## config.mk

```make
export PLATFORM = asap7
export DESIGN_NAME = voice_allocator_flat
export DESIGN_NICKNAME = d
export VERILOG_FILES = /design/src/rtl/voice_pkg.sv /design/src/rtl/voice_allocator_if.sv /design/src/rtl/prio_enc.sv /design/src/rtl/voice_allocator.sv /design/src/flat_wrapper.sv
export SDC_FILE = /design/constraint.sdc
export NUM_CORES = 1
export LEC_CHECK = 0
export BUFFER_PORTS_ARGS = -buffer_cell BUFx4_ASAP7_75t_R
export CAP_MARGIN = 10
export CORE_MARGIN = 2.5
export CORE_UTILIZATION = 25
export CORNER = WC
export DETAILED_ROUTE_END_ITERATION = 10
export GPL_TIMING_DRIVEN = 0
export SLEW_MARGIN = 20
export SYNTH_ARGS = -nofsm -noshare
export SYNTH_HDL_FRONTEND = slang
export SYNTH_SLANG_ARGS = --single-unit
```

## constraint.sdc

```tcl
# times in ps, capacitances in fF
create_clock -name clk_in -period 790 [get_ports clk_in]
set_clock_uncertainty 20 [all_clocks]
set_input_delay 118.5 -clock clk_in [delete_from_list [all_inputs] [get_ports clk_in]]
set_output_delay 118.5 -clock clk_in [all_outputs]
set_load 2 [all_outputs]
```

## src/rtl/voice_pkg.sv

```systemverilog
// Shared sizing and FSM state encoding for the voice allocator.
package voice_pkg;

  localparam int NUM_KEYS   = 12;
  localparam int NUM_VOICES = 4;
  localparam int KEY_W      = (NUM_KEYS > 1) ? $clog2(NUM_KEYS) : 1;
  localparam int RANK_W     = (NUM_VOICES > 1) ? $clog2(NUM_VOICES) : 1;

  typedef enum logic [1:0] {
    ST_IDLE,
    ST_RELEASE,
    ST_ALLOC
  } state_e;

endpackage

```

## src/rtl/voice_allocator_if.sv

```systemverilog
// Key-gate input and voice-state outputs of the allocator, bundled as one port.
interface voice_allocator_if #(
  parameter int NUM_KEYS   = voice_pkg::NUM_KEYS,
  parameter int NUM_VOICES = voice_pkg::NUM_VOICES,
  parameter int KEY_W      = voice_pkg::KEY_W
);

  logic [NUM_KEYS-1:0]              key_gate_in;
  logic [NUM_VOICES-1:0]            voice_active_out;
  logic [NUM_VOICES-1:0][KEY_W-1:0] voice_key_out;
  logic [NUM_VOICES-1:0]            voice_trig_out;
  logic                             drop_out;
  logic                             busy_out;

  // The allocator consumes key gates and publishes voice state.
  modport slave (
    input  key_gate_in,
    output voice_active_out, voice_key_out, voice_trig_out, drop_out, busy_out
  );

  modport master (
    output key_gate_in,
    input  voice_active_out, voice_key_out, voice_trig_out, drop_out, busy_out
  );

endinterface

```

## src/rtl/prio_enc.sv

```systemverilog
// Lowest-set-bit encoder with a valid flag.
module prio_enc #(
  parameter int WIDTH = 4,
  parameter int IDX_W = (WIDTH > 1) ? $clog2(WIDTH) : 1
) (
  input  logic [WIDTH-1:0] req_i,
  output logic [IDX_W-1:0] idx_o,
  output logic             valid_o
);

  // Scanning from the top down lets the lowest set bit win.
  always_comb begin
    idx_o   = '0;
    valid_o = 1'b0;
    for (int i = WIDTH - 1; i >= 0; i--) begin
      if (req_i[i]) begin
        idx_o   = IDX_W'(i);
        valid_o = 1'b1;
      end
    end
  end

endmodule

```

## src/rtl/voice_allocator.sv

```systemverilog
// Allocates touch keys to a small pool of synth voices with LRU ranking.
// Define VOICE_STEAL_EN to steal the oldest voice when none is free; otherwise the press is dropped.
module voice_allocator
  import voice_pkg::*;
#(
  parameter int NUM_KEYS   = voice_pkg::NUM_KEYS,
  parameter int NUM_VOICES = voice_pkg::NUM_VOICES
) (
  input  logic             clk_in,
  input  logic             rst_in,
  voice_allocator_if.slave bus
);

  localparam int KEY_BITS  = (NUM_KEYS > 1) ? $clog2(NUM_KEYS) : 1;
  localparam int RANK_BITS = (NUM_VOICES > 1) ? $clog2(NUM_VOICES) : 1;

  logic [NUM_KEYS-1:0]                 gate_prev_q;
  logic [NUM_KEYS-1:0]                 pend_press_q, pend_press_d;
  logic [NUM_KEYS-1:0]                 pend_rel_q, pend_rel_d;
  state_e                              state_q, state_d;
  logic [KEY_BITS-1:0]                 cur_key_q, cur_key_d;
  logic [NUM_VOICES-1:0]               active_q, active_d;
  logic [NUM_VOICES-1:0][KEY_BITS-1:0] vkey_q, vkey_d;
  logic [NUM_VOICES-1:0][RANK_BITS-1:0] rank_q, rank_d;
  logic [NUM_VOICES-1:0]               trig_q, trig_d;
  logic                                drop_q, drop_d;
  logic                                busy_d;

  logic [NUM_KEYS-1:0]   rise, fall, held;
  logic [NUM_VOICES-1:0] hit_vec;
  logic [KEY_BITS-1:0]   rel_idx, press_idx;
  logic [RANK_BITS-1:0]  free_idx, hit_idx, tgt;
  logic                  rel_valid, press_valid, free_valid, hit_valid, do_trig;

  assign rise = bus.key_gate_in & ~gate_prev_q;
  assign fall = ~bus.key_gate_in & gate_prev_q;

  // A key counts as held while the ALLOC pass for it is committing, so a
  // release landing on that same edge is not lost.
  always_comb begin
    held    = '0;
    hit_vec = '0;
    for (int k = 0; k < NUM_KEYS; k++) begin
      if (state_q == ST_ALLOC && cur_key_q == KEY_BITS'(k)) held[k] = 1'b1;
      for (int v = 0; v < NUM_VOICES; v++) begin
        if (active_q[v] && vkey_q[v] == KEY_BITS'(k)) held[k] = 1'b1;
      end
    end
    for (int v = 0; v < NUM_VOICES; v++) begin
      hit_vec[v] = active_q[v] && (vkey_q[v] == cur_key_q);
    end
  end

  prio_enc #(.WIDTH(NUM_KEYS), .IDX_W(KEY_BITS)) u_rel_enc (
    .req_i(pend_rel_q), .idx_o(rel_idx), .valid_o(rel_valid)
  );
  prio_enc #(.WIDTH(NUM_KEYS), .IDX_W(KEY_BITS)) u_press_enc (
    .req_i(pend_press_q), .idx_o(press_idx), .valid_o(press_valid)
  );
  prio_enc #(.WIDTH(NUM_VOICES), .IDX_W(RANK_BITS)) u_free_enc (
    .req_i(~active_q), .idx_o(free_idx), .valid_o(free_valid)
  );
  prio_enc #(.WIDTH(NUM_VOICES), .IDX_W(RANK_BITS)) u_hit_enc (
    .req_i(hit_vec), .idx_o(hit_idx), .valid_o(hit_valid)
  );

`ifdef VOICE_STEAL_EN
  logic [NUM_VOICES-1:0] oldest_vec;
  logic [RANK_BITS-1:0]  oldest_idx;
  logic                  oldest_valid;

  always_comb begin
    for (int v = 0; v < NUM_VOICES; v++) begin
      oldest_vec[v] = (rank_q[v] == RANK_BITS'(NUM_VOICES - 1));
    end
  end

  prio_enc #(.WIDTH(NUM_VOICES), .IDX_W(RANK_BITS)) u_oldest_enc (
    .req_i(oldest_vec), .idx_o(oldest_idx), .valid_o(oldest_valid)
  );
`endif

  always_comb begin
    // NOTE: every output of this block gets a default first, so no path can infer a latch.
    state_d      = state_q;
    cur_key_d    = cur_key_q;
    pend_press_d = pend_press_q;
    pend_rel_d   = pend_rel_q;
    active_d     = active_q;
    vkey_d       = vkey_q;
    rank_d       = rank_q;
    trig_d       = '0;
    drop_d       = 1'b0;
    tgt          = '0;
    do_trig      = 1'b0;

    unique case (state_q)
      ST_IDLE: begin
        if (rel_valid) begin
          cur_key_d = rel_idx;
          state_d   = ST_RELEASE;
        end else if (press_valid) begin
          cur_key_d = press_idx;
          state_d   = ST_ALLOC;
        end
      end
      ST_RELEASE: begin
        if (hit_valid) active_d[hit_idx] = 1'b0;
        pend_rel_d[cur_key_q] = 1'b0;
        state_d               = ST_IDLE;
      end
      ST_ALLOC: begin
        pend_press_d[cur_key_q] = 1'b0;
        state_d                 = ST_IDLE;
        // A tap that fell after being latched has been cancelled; skip it.
        if (pend_press_q[cur_key_q]) begin
          if (hit_valid) begin
            tgt     = hit_idx;
            do_trig = 1'b1;
          end else if (free_valid) begin
            tgt     = free_idx;
            do_trig = 1'b1;
          end else begin
`ifdef VOICE_STEAL_EN
            tgt     = oldest_idx;
            do_trig = oldest_valid;
            drop_d  = ~oldest_valid;
`else
            drop_d  = 1'b1;
`endif
          end
        end
        if (do_trig) begin
          active_d[tgt] = 1'b1;
          vkey_d[tgt]   = cur_key_q;
          trig_d[tgt]   = 1'b1;
          for (int v = 0; v < NUM_VOICES; v++) begin
            if (rank_q[v] < rank_q[tgt]) rank_d[v] = rank_q[v] + 1'b1;
          end
          rank_d[tgt] = '0;
        end
      end
      default: state_d = ST_IDLE;
    endcase

    // Gate edges are merged last: a fall cancels any unserviced press of that key.
    pend_press_d = (pend_press_d | rise) & ~fall;
    pend_rel_d   = pend_rel_d | (fall & held);
  end

  assign busy_d = (|pend_press_d) | (|pend_rel_d) | (state_d != ST_IDLE);

  always_ff @(posedge clk_in or negedge rst_in) begin
    if (!rst_in) begin
      gate_prev_q  <= '0;
      pend_press_q <= '0;
      pend_rel_q   <= '0;
      state_q      <= ST_IDLE;
      cur_key_q    <= '0;
      active_q     <= '0;
      // NOTE: the voice key table is a handful of flops feeding outputs, so it is reset rather than left undefined.
      vkey_q       <= '0;
      for (int v = 0; v < NUM_VOICES; v++) rank_q[v] <= RANK_BITS'(v);
      trig_q       <= '0;
      drop_q       <= 1'b0;
      bus.voice_active_out <= '0;
      bus.voice_key_out    <= '0;
      bus.voice_trig_out   <= '0;
      bus.drop_out         <= 1'b0;
      bus.busy_out         <= 1'b0;
    end else begin
      // NOTE: non-blocking assignments here so every register samples pre-edge values.
      gate_prev_q  <= bus.key_gate_in;
      pend_press_q <= pend_press_d;
      pend_rel_q   <= pend_rel_d;
      state_q      <= state_d;
      cur_key_q    <= cur_key_d;
      active_q     <= active_d;
      vkey_q       <= vkey_d;
      rank_q       <= rank_d;
      trig_q       <= trig_d;
      drop_q       <= drop_d;
      bus.voice_active_out <= active_q;
      bus.voice_key_out    <= vkey_q;
      bus.voice_trig_out   <= trig_q;
      bus.drop_out         <= drop_q;
      bus.busy_out         <= busy_d;
    end
  end

endmodule

```

## src/flat_wrapper.sv

```systemverilog
// flat-port wrapper written by rule: the top's interface ports become plain ports
module voice_allocator_flat import voice_pkg::*;
#(
  parameter int NUM_KEYS   = voice_pkg::NUM_KEYS,
  parameter int NUM_VOICES = voice_pkg::NUM_VOICES
)
  (clk_in, rst_in, bus_key_gate_in, bus_voice_active_out, bus_voice_key_out, bus_voice_trig_out, bus_drop_out, bus_busy_out);
  voice_allocator_if #(.NUM_KEYS(NUM_KEYS), .NUM_VOICES(NUM_VOICES)) bus_i ();
  input  logic clk_in;
  input  logic rst_in;
  input wire logic [$bits(bus_i.key_gate_in)-1:0] bus_key_gate_in;
  output wire logic [$bits(bus_i.voice_active_out)-1:0] bus_voice_active_out;
  output wire logic [$bits(bus_i.voice_key_out)-1:0] bus_voice_key_out;
  output wire logic [$bits(bus_i.voice_trig_out)-1:0] bus_voice_trig_out;
  output wire logic [$bits(bus_i.drop_out)-1:0] bus_drop_out;
  output wire logic [$bits(bus_i.busy_out)-1:0] bus_busy_out;
  assign bus_i.key_gate_in = bus_key_gate_in;
  assign bus_voice_active_out = bus_i.voice_active_out;
  assign bus_voice_key_out = bus_i.voice_key_out;
  assign bus_voice_trig_out = bus_i.voice_trig_out;
  assign bus_drop_out = bus_i.drop_out;
  assign bus_busy_out = bus_i.busy_out;
  voice_allocator #(.NUM_KEYS(NUM_KEYS), .NUM_VOICES(NUM_VOICES)) u_core (.clk_in(clk_in), .rst_in(rst_in), .bus(bus_i));
endmodule
```

## asap7_excerpts/config.mk

```make
# Excerpt of asap7/config.mk
# The design's config.mk overrides what is set with ?=.
export DONT_USE_CELLS          = *x1p*_ASAP7* *xp*_ASAP7*
export DONT_USE_CELLS          += SDF* ICG*
export IO_PLACER_H             ?= M4
export IO_PLACER_V             ?= M5
export MIN_ROUTING_LAYER       ?= M2
export MIN_CLK_ROUTING_LAYER   ?= M4
export MAX_ROUTING_LAYER       ?= M7
```

## asap7_excerpts/tech.lef

```lef
# Excerpt of asap7/lef/asap7_tech_1x_201209.lef
LAYER M2
  TYPE ROUTING ;
  DIRECTION HORIZONTAL ;
  WIDTH 0.018 ;
  PITCH 0.045 0.036 ;
END M2
LAYER M3
  TYPE ROUTING ;
  DIRECTION VERTICAL ;
  PITCH 0.036 ;
  WIDTH 0.018 ;
END M3
LAYER M4
  TYPE ROUTING ;
  DIRECTION HORIZONTAL ;
  PITCH 0.048 ;
  WIDTH 0.024 ;
END M4
LAYER M5
  TYPE ROUTING ;
  DIRECTION VERTICAL ;
  PITCH 0.048 ;
  WIDTH 0.024 ;
END M5
LAYER M6
  TYPE ROUTING ;
  DIRECTION HORIZONTAL ;
  PITCH 0.064 ;
  WIDTH 0.032 ;
END M6
LAYER M7
  TYPE ROUTING ;
  DIRECTION VERTICAL ;
  PITCH 0.064 ;
  WIDTH 0.032 ;
  TYPE ROUTING ;
  DIRECTION VERTICAL ;
END M7
# Excerpt of asap7/lef/asap7sc7p5t_28_R_1x_220121a.lef
SITE asap7sc7p5t
  CLASS CORE ;
  SIZE 0.054 BY 0.270 ;
END asap7sc7p5t
```

## asap7_excerpts/setRC.tcl

```tcl
# Excerpt of asap7/setRC.tcl
# Resistance in kohm and capacitance in fF, per um of wire. Final timing uses extracted values instead.
set_layer_rc -layer M2 -resistance 4.62311E-02 -capacitance 1.84542E-01
set_layer_rc -layer M3 -resistance 3.63251E-02 -capacitance 1.53955E-01
set_layer_rc -layer M4 -resistance 2.03083E-02 -capacitance 1.89434E-01
set_layer_rc -layer M5 -resistance 1.93005E-02 -capacitance 1.71593E-01
set_layer_rc -layer M6 -resistance 1.18619E-02 -capacitance 1.76146E-01
set_layer_rc -layer M7 -resistance 1.25311E-02 -capacitance 1.47030E-01
set_wire_rc -signal -resistance 3.23151E-02 -capacitance 1.73323E-01
set_wire_rc -clock -resistance 5.13971E-02 -capacitance 1.44549E-01
```

## asap7_excerpts/cells.lib

```liberty
/* An excerpt, not the whole library; the values are those that the flow read. Cells: for some kinds
   of gate, the type with the most total area after synthesis. It also covers part of the worst
   setup path after synthesis. Delay tables are given for some arcs of that path, cut to the rows
   and columns near its slews and loads. Where several tables fit an arc's edges, the slowest sets
   its delay; tables that set no delay on this path are left out. All files have the units and
   conditions of the first. Other cells, attributes and tables are omitted. */
/* asap7/lib/NLDM/asap7sc7p5t_AO_RVT_SS_nldm_211120.lib.gz */
library (asap7sc7p5t_AO_RVT_SS_nldm_211120) {
  delay_model : table_lookup;
  capacitive_load_unit (1,ff);
  leakage_power_unit : "1pW";
  time_unit : "1ps";
  voltage_unit : "1V";
  nom_temperature : 100;
  nom_voltage : 0.63;
  operating_conditions (PVT_0P63V_100C) {
    process : 1;
    temperature : 100;
    voltage : 0.63;
  }
  lu_table_template (delay_template_7x7_x1) {
    variable_1 : input_net_transition;
    variable_2 : total_output_net_capacitance;
  }
  cell (AOI21x1_ASAP7_75t_R) {
    area : 0.11664;
    pin (Y) {
      direction : output;
      function : "(!A1 * !B) + (!A2 * !B)";
      max_capacitance : 23.04;
      timing () {
        related_pin : "B";
        timing_sense : negative_unate;
        timing_type : combinational;
        when : "(A1 * !A2)";
        cell_rise (delay_template_7x7_x1) {
          index_1 ("10, 20, 40");
          index_2 ("0.36, 0.72");
          values ( \
            "14.0341, 16.4854", \
            "17.0664, 19.4792", \
            "21.4104, 24.5949" \
          );
        }
      }
    }
    pin (A1) {
      direction : input;
      capacitance : 1.02945;
    }
    pin (A2) {
      direction : input;
      capacitance : 0.885352;
    }
    pin (B) {
      direction : input;
      capacitance : 1.06635;
    }
  }
}
/* asap7/lib/NLDM/asap7sc7p5t_INVBUF_RVT_SS_nldm_220122.lib.gz */
library (asap7sc7p5t_INVBUF_RVT_SS_nldm_211120) {
  lu_table_template (delay_template_7x7_x1) {
    variable_1 : input_net_transition;
    variable_2 : total_output_net_capacitance;
  }
  cell (BUFx3_ASAP7_75t_R) {
    area : 0.08748;
    pin (Y) {
      direction : output;
      function : "A";
      max_capacitance : 92.16;
      timing () {
        related_pin : "A";
        timing_sense : positive_unate;
        timing_type : combinational;
        cell_fall (delay_template_7x7_x1) {
          index_1 ("40, 80");
          index_2 ("2.88, 5.76, 11.52");
          values ( \
            "40.4033, 46.0787, 56.0753", \
            "51.3206, 57.2445, 67.4644" \
          );
        }
      }
    }
    pin (A) {
      direction : input;
      capacitance : 0.587707;
    }
  }
  cell (INVx1_ASAP7_75t_R) {
    area : 0.04374;
    leakage_power () {
      value : 707.158;
    }
    pin (Y) {
      direction : output;
      function : "!A";
      max_capacitance : 46.08;
    }
    pin (A) {
      direction : input;
      capacitance : 0.578766;
    }
  }
  cell (INVx2_ASAP7_75t_R) {
    area : 0.05832;
    pin (Y) {
      direction : output;
      function : "!A";
      max_capacitance : 92.16;
      timing () {
        related_pin : "A";
        timing_sense : negative_unate;
        timing_type : combinational;
        cell_fall (delay_template_7x7_x1) {
          index_1 ("40, 80, 160");
          index_2 ("2.88, 5.76, 11.52");
          values ( \
            "22.8326, 31.5101, 45.5291", \
            "31.2309, 43.3065, 60.842", \
            "42.288, 59.2652, 84.1483" \
          );
        }
      }
    }
    pin (A) {
      direction : input;
      capacitance : 1.10936;
    }
  }
}
/* asap7/lib/NLDM/asap7sc7p5t_SEQ_RVT_SS_nldm_220123.lib */
library (asap7sc7p5t_SEQ_RVT_SS_nldm_220123) {
  lu_table_template (delay_template_7x7) {
    variable_1 : input_net_transition;
    variable_2 : total_output_net_capacitance;
  }
  cell (DFFASRHQNx1_ASAP7_75t_R) {
    area : 0.37908;
    leakage_power () {
      value : 4004.39;
    }
    pin (QN) {
      direction : output;
      function : "IQN";
      max_capacitance : 46.08;
      timing () {
        related_pin : "CLK";
        timing_sense : non_unate;
        timing_type : rising_edge;
        cell_fall (delay_template_7x7) {
          index_1 ("5, 10, 20");
          index_2 ("2.88, 5.76, 11.52");
          values ( \
            "103.894, 124.444, 157.11", \
            "105.75, 126.286, 158.988", \
            "109.433, 129.978, 162.66" \
          );
        }
      }
    }
    pin (CLK) {
      direction : input;
      capacitance : 0.433982;
    }
    pin (D) {
      direction : input;
      capacitance : 0.527811;
    }
    pin (RESETN) {
      direction : input;
      capacitance : 0.704025;
    }
    pin (SETN) {
      direction : input;
      capacitance : 1.02641;
    }
    ff (IQN,IQNN) {
      clear : "!SETN";
      clocked_on : "CLK";
      next_state : "!D";
      preset : "!RESETN";
    }
  }
}
/* asap7/lib/NLDM/asap7sc7p5t_SIMPLE_RVT_SS_nldm_211120.lib.gz */
library (asap7sc7p5t_SIMPLE_RVT_SS_nldm_211120) {
  lu_table_template (delay_template_7x7_x1) {
    variable_1 : input_net_transition;
    variable_2 : total_output_net_capacitance;
  }
  cell (AND2x2_ASAP7_75t_R) {
    area : 0.08748;
    pin (Y) {
      direction : output;
      function : "(A * B)";
      max_capacitance : 92.16;
      timing () {
        related_pin : "B";
        timing_sense : positive_unate;
        timing_type : combinational;
        cell_fall (delay_template_7x7_x1) {
          index_1 ("20, 40");
          index_2 ("1.44, 2.88");
          values ( \
            "33.7086, 38.4094", \
            "40.9098, 45.5245" \
          );
        }
      }
    }
    pin (A) {
      direction : input;
      capacitance : 0.447496;
    }
    pin (B) {
      direction : input;
      capacitance : 0.490388;
    }
  }
  cell (NAND2x1_ASAP7_75t_R) {
    area : 0.08748;
    leakage_power () {
      value : 1019.9;
    }
    pin (Y) {
      direction : output;
      function : "(!A) + (!B)";
      max_capacitance : 46.08;
    }
    pin (A) {
      direction : input;
      capacitance : 0.924899;
    }
    pin (B) {
      direction : input;
      capacitance : 0.924444;
    }
  }
  cell (OR3x1_ASAP7_75t_R) {
    area : 0.08748;
    pin (Y) {
      direction : output;
      function : "(A) + (B) + (C)";
      max_capacitance : 46.08;
      timing () {
        related_pin : "B";
        timing_sense : positive_unate;
        timing_type : combinational;
        cell_rise (delay_template_7x7_x1) {
          index_1 ("20, 40, 80, 160");
          index_2 ("2.88, 5.76, 11.52");
          values ( \
            "39.5454, 58.0915, 94.9967", \
            "45.5107, 64.0723, 100.959", \
            "53.4886, 72.1507, 109.095", \
            "64.3752, 82.9802, 120.016" \
          );
        }
      }
    }
    pin (A) {
      direction : input;
      capacitance : 0.549179;
    }
    pin (B) {
      direction : input;
      capacitance : 0.510903;
    }
    pin (C) {
      direction : input;
      capacitance : 0.511424;
    }
  }
  cell (XOR2x2_ASAP7_75t_R) {
    area : 0.16038;
    leakage_power () {
      value : 3291.53;
    }
    pin (Y) {
      direction : output;
      function : "(A * !B) + (!A * B)";
      max_capacitance : 92.16;
      timing () {
        related_pin : "B";
        timing_sense : negative_unate;
        timing_type : combinational;
        when : "A";
        cell_rise (delay_template_7x7_x1) {
          index_1 ("10, 20, 40");
          index_2 ("1.44, 2.88, 5.76");
          values ( \
            "49.7618, 55.7399, 66.0487", \
            "53.2917, 59.2748, 69.5745", \
            "59.9333, 65.8999, 76.2168" \
          );
        }
      }
    }
    pin (A) {
      direction : input;
      capacitance : 0.847255;
    }
    pin (B) {
      direction : input;
      capacitance : 0.901156;
    }
  }
}
```

# Cells and area after synthesis, for the excerpt's cell types
[synth_cell_usage]
columns = ["cell_type", "n", "area_um2"]
rows = [
  ["DFFASRHQNx1", 93, 35.254],
  ["INVx1", 82, 3.587],
  ["NAND2x1", 35, 3.062],
  ["XOR2x2", 16, 2.566],
  ["AND2x2", 26, 2.274],
  ["OR3x1", 22, 1.925],
  ["AOI21x1", 11, 1.283],
  ["BUFx3", 5, 0.437],
  ["INVx2", 4, 0.233],
  ["other types (27)", 222, 23.182],
  ["total", 516, 73.804],
]

# Worst setup path after synthesis, arc by arc
# Ideal clock, no wire load.
[synth_launch]
path_kind = "flip-flop to flip-flop"
launch_clk_at_ps = 0.0
[synth_arcs]
columns = ["cell_type", "arc", "edges", "input_transition_ps", "load_cap_fF", "arc_delay_ps", "t_out_ps"]
rows = [
  ["DFFASRHQNx1", "CLK -> QN", "rise -> fall", 0.0, 3.90, 109.3, 109.3],
  ["BUFx3", "A -> Y", "fall -> fall", 69.6, 6.45, 55.6, 164.9],
  ["XOR2x2", "B -> Y", "fall -> rise", 30.3, 0.43, 52.5, 217.4],
  ["OR5x1", "B -> Y", "rise -> rise", 13.3, 1.98, 36.6, 254.0],
  ["NAND2x1", "A -> Y", "rise -> fall", 35.3, 2.46, 26.4, 280.5],
  ["OR5x1", "D -> Y", "fall -> fall", 30.3, 1.41, 81.2, 361.6],
  ["NAND2x1", "B -> Y", "fall -> rise", 33.9, 2.98, 37.6, 399.2],
  ["OR3x1", "B -> Y", "rise -> rise", 54.9, 4.65, 59.9, 459.1],
  ["INVx2", "A -> Y", "rise -> fall", 70.6, 3.01, 29.8, 488.9],
  ["AND2x2", "B -> Y", "fall -> fall", 31.5, 1.06, 36.6, 525.5],
  ["AOI21x1", "B -> Y", "fall -> rise", 14.0, 0.53, 16.4, 541.9],
]
[synth_path_end]
t_arrival_ps = 541.9
t_required_ps = 731.9
slack_ps = 190.0

==> results.cfg <==
[outcome]
outcome = finished clean

[floorplan]
die_w_um = 22.2
die_h_um = 22.2
ios = 40
die_area_um2 = 492
start_util_pct = 25.8
core_um2 = 287
rows = 62

[synthesis]
synth-seq-cells = 93
synthCells = 516
synth_warnings = 1
synth_area_um2 = 73.8
seq_area_frac_synth_pct = 47.8
postSynthAreaPerCell_um2 = 0.143
synthDistinctLibCells = 36

[drt]
drc = 0
wl_m3_um = 821
m2Wirelength_um = 725
drtAntennaViolNets = 0
wl_m4_um = 182
vias = 5414
drt-total-wl_um = 1760
viasPerCell = 6.83
drtPass1Iterations = 4
wl_per_cell_um = 2.22
drt_iter0_drc = 176

[worst_setup_path]
crit_fanout = 7
crit_start = u_core.state_q[1]$_DFF_PN0_
endpoint_kind = register
r2r-end = u_core.bus.busy_out$_DFF_PN0_
critPathKind = register to register
worstSetupEndpoint = u_core.bus.busy_out$_DFF_PN0_
cp_data_required_time_ps = 862
r2r_cells = 8
r2r-start = u_core.state_q[1]$_DFF_PN0_
r2r_slack_ps = 107
arrival_ps = 755
cp-start-kind = register

[cells_and_area]
fin_util_pct = 30.7
drive_gt1_share_pct = 29.0
instances_no_fill = 793
syn2layout_area_growth_pct = 19.1
nets = 678
fillers = 1356
diodes = 0

[run]
maxCapViolations = 0

[timing]
tns_ps = 0
layout_min_cycle_time_ps = 683
drv_slew = 0
fmax_mhz = 1460
worst_pin_slew_ps = 111
max_slew_margin_pct = 65.4
rsz0062_at_grt = no
finalSetupViolCount = 0
hold_viol = 0
finalCritPeriodShare_pct = 86.4

[clock_tree]
cts_tree = built
path_clk_slew_ps = 44
cts.path.max_buffers = 2
insertion_delay_ps = 99
cts_resized = 0
h-tree-depth = 3
cts.sinks = 93
root_buffer = BUFx4
cts_buffers = 9

[grt]
grt.total_usage_pct = 4.43
grt_pass1_vias = 4781
grt_pass1_wl_um = 2710
grt_max_degree = 39
grt_overflow = 0

[placement]
port_buffers = 39
hpwlAfterDp_um = 1410
gp_congestion = 0.573
dp_cells = 773

[power]
powerDensity_nw_per_um2 = 4540
p_leak_uw = 0.886
ir_drop_uv = 997

[hold_path]
holdCritPathClass = input pin to register
## sequential cells by signal, indices dropped and copies added (netlist names)
register and flops:
u_core.vkey_q 16, u_core.bus.drop_out 1, u_core.bus.busy_out 1, u_core.bus.voice_trig_out 4, u_core.trig_q 4, u_core.active_q 4
u_core.pend_press_q 12, u_core.state_q 2, u_core.drop_q 1, u_core.gate_prev_q 12, u_core.bus.voice_key_out 16, u_core.pend_rel_q 12
u_core.bus.voice_active_out 4, u_core.cur_key_q 4
## placed cells by master, fill, tap and decap left out, drive strengths merged
cell       Yosys  routed
OA211         11      11
AO33           5       5
XOR2          16      16
OA22           2       2
TIEHI          1      93
OR3           22      22
OR5           18      18
AND3          18      18
DFFASRHQN     93      93
BUF           29      85
AO32           4       4
OA33           2       2
NAND2         35      35
AND5           4       4
NOR2          15      15
AND2          27      27
OAI21          8       8
AOI21         11      11
AND4          24      24
OA21          18      18
INV           87      92
AOI211         1       1
MAJ           12      12
AO221          2       2
NOR3           2       2
AO21          26      26
OR4           17      17
OR2            5       5
OAI22          1       1
## worst max-delay path: stages, from the launching register on
cell and delay (ps):
DFFASRHQNx1 130, INVx1 76, AND4x1 97, AOI21x1 32
MAJx2 50, OR4x1 56, OR4x1 61, OR5x1 77
OR5x1 75
## how the worst min path moves through the flow
stage               slack (ps)                        from                                      to  cells after the start
floorplan                   47     u_core.drop_q$_DFF_PN0_           u_core.bus.drop_out$_DFF_PN0_                      1
global route               0.1          bus_key_gate_in[9]         u_core.gate_prev_q[9]$_DFF_PN0_                      1
global placement            47     u_core.drop_q$_DFF_PN0_           u_core.bus.drop_out$_DFF_PN0_                      1
finish                       8          bus_key_gate_in[0]         u_core.gate_prev_q[0]$_DFF_PN0_                      1
detailed placement          48  u_core.trig_q[1]$_DFF_PN0_  u_core.bus.voice_trig_out[1]$_DFF_PN0_                      1
CTS                          4         bus_key_gate_in[10]        u_core.gate_prev_q[10]$_DFF_PN0_                      1
## synth_stat cells (all sizes together)
master	instances	area [µm²]
AND4	24	2.45
AND2	27	2.42
OAI21	8	0.933
AND5	4	0.642
OR4	17	1.74
DFFASRHQN	93	35.3
OA211	11	1.28
AO32	4	0.467
OA33	2	0.292
AO21	26	2.27
XOR2	16	2.57
AO221	2	0.292
AO33	5	0.729
NAND2	35	3.06
AND3	18	1.57
TIEHI	1	0.0437
OR5	18	2.10
OR2	5	0.437
MAJ	12	1.57
BUF	29	2.49
NOR3	2	0.321
OA22	2	0.292
INV	87	3.89
AOI21	11	1.28
AOI211	1	0.175
OA21	18	1.84
NOR2	15	1.31
OAI22	1	0.146
OR3	22	1.92
## layer usage
layer  vias to the layer above  share of wire, %  global-route usage, %
M7                           -                 0                      0
M6                           0                 0                      0
M4                          34                10                   1.69
M1                        1978                 -                      -
M3                         364                47                   8.40
M5                           0               1.9                  0.919
M2                        3038                41                   10.6
## cell families (layout without fill, tap and decap cells)
| kind of cell | Yosys count | count (layout) | share of synthesized area, % |
|---|---|---|---|
| compound gates | 91 | 91 | 13.6 |
| xor+xnor | 16 | 16 | 3.48 |
| fa+ha+maj | 12 | 12 | 2.13 |
| buf+inv | 116 | 177 | 8.65 |
| flops | 93 | 93 | 47.8 |
| other cells | 1 | 93 | 0.0593 |
| simple gates | 187 | 187 | 24.4 |
## report_power, final
group	total, µW	switching [µW]	leakage, µW	internal [µW]
combinational	209	110	0.665	97.8
clock	57.9	37.3	0.0238	20.5
sequential	132	16.9	0.197	115
## metrics by stage
stage	cell area, µm²	hold slack, ps	setup WS [ps]	power (µW)
floorplan	77.8	47.2	190	298
global placement	85.4	47.5	118	341
detailed placement	86.1	48.1	119	343
CTS	87.7	4.13	116	400
global route	87.9	0.124	91.7	415
finish	87.9	7.95	107	399
## layout make-up
class | instances | area (µm²) | area share (%)
plain buffers | 29 | 2.49 | 2.84
multi-input cells | 306 | 32.1 | 36.6
well taps | 124 | 3.62 | 4.11
clock buffers | 11 | 1.06 | 1.21
repair buffers | 45 | 4.93 | 5.61
clock inverters | 5 | 0.437 | 0.498
tie cells | 93 | 4.07 | 4.63
inverters | 87 | 3.89 | 4.43
flip-flops and latches | 93 | 35.3 | 40.1
## timing repair
| action | 4_1_cts | 5_1_grt |
|---|---|---|
| setup buffers | 0 | 0 |
| hold buffers | 1 | 3 |
| endpoints found under the hold margin | 17 | 3 |
Power figures use the tool's default switching activity.
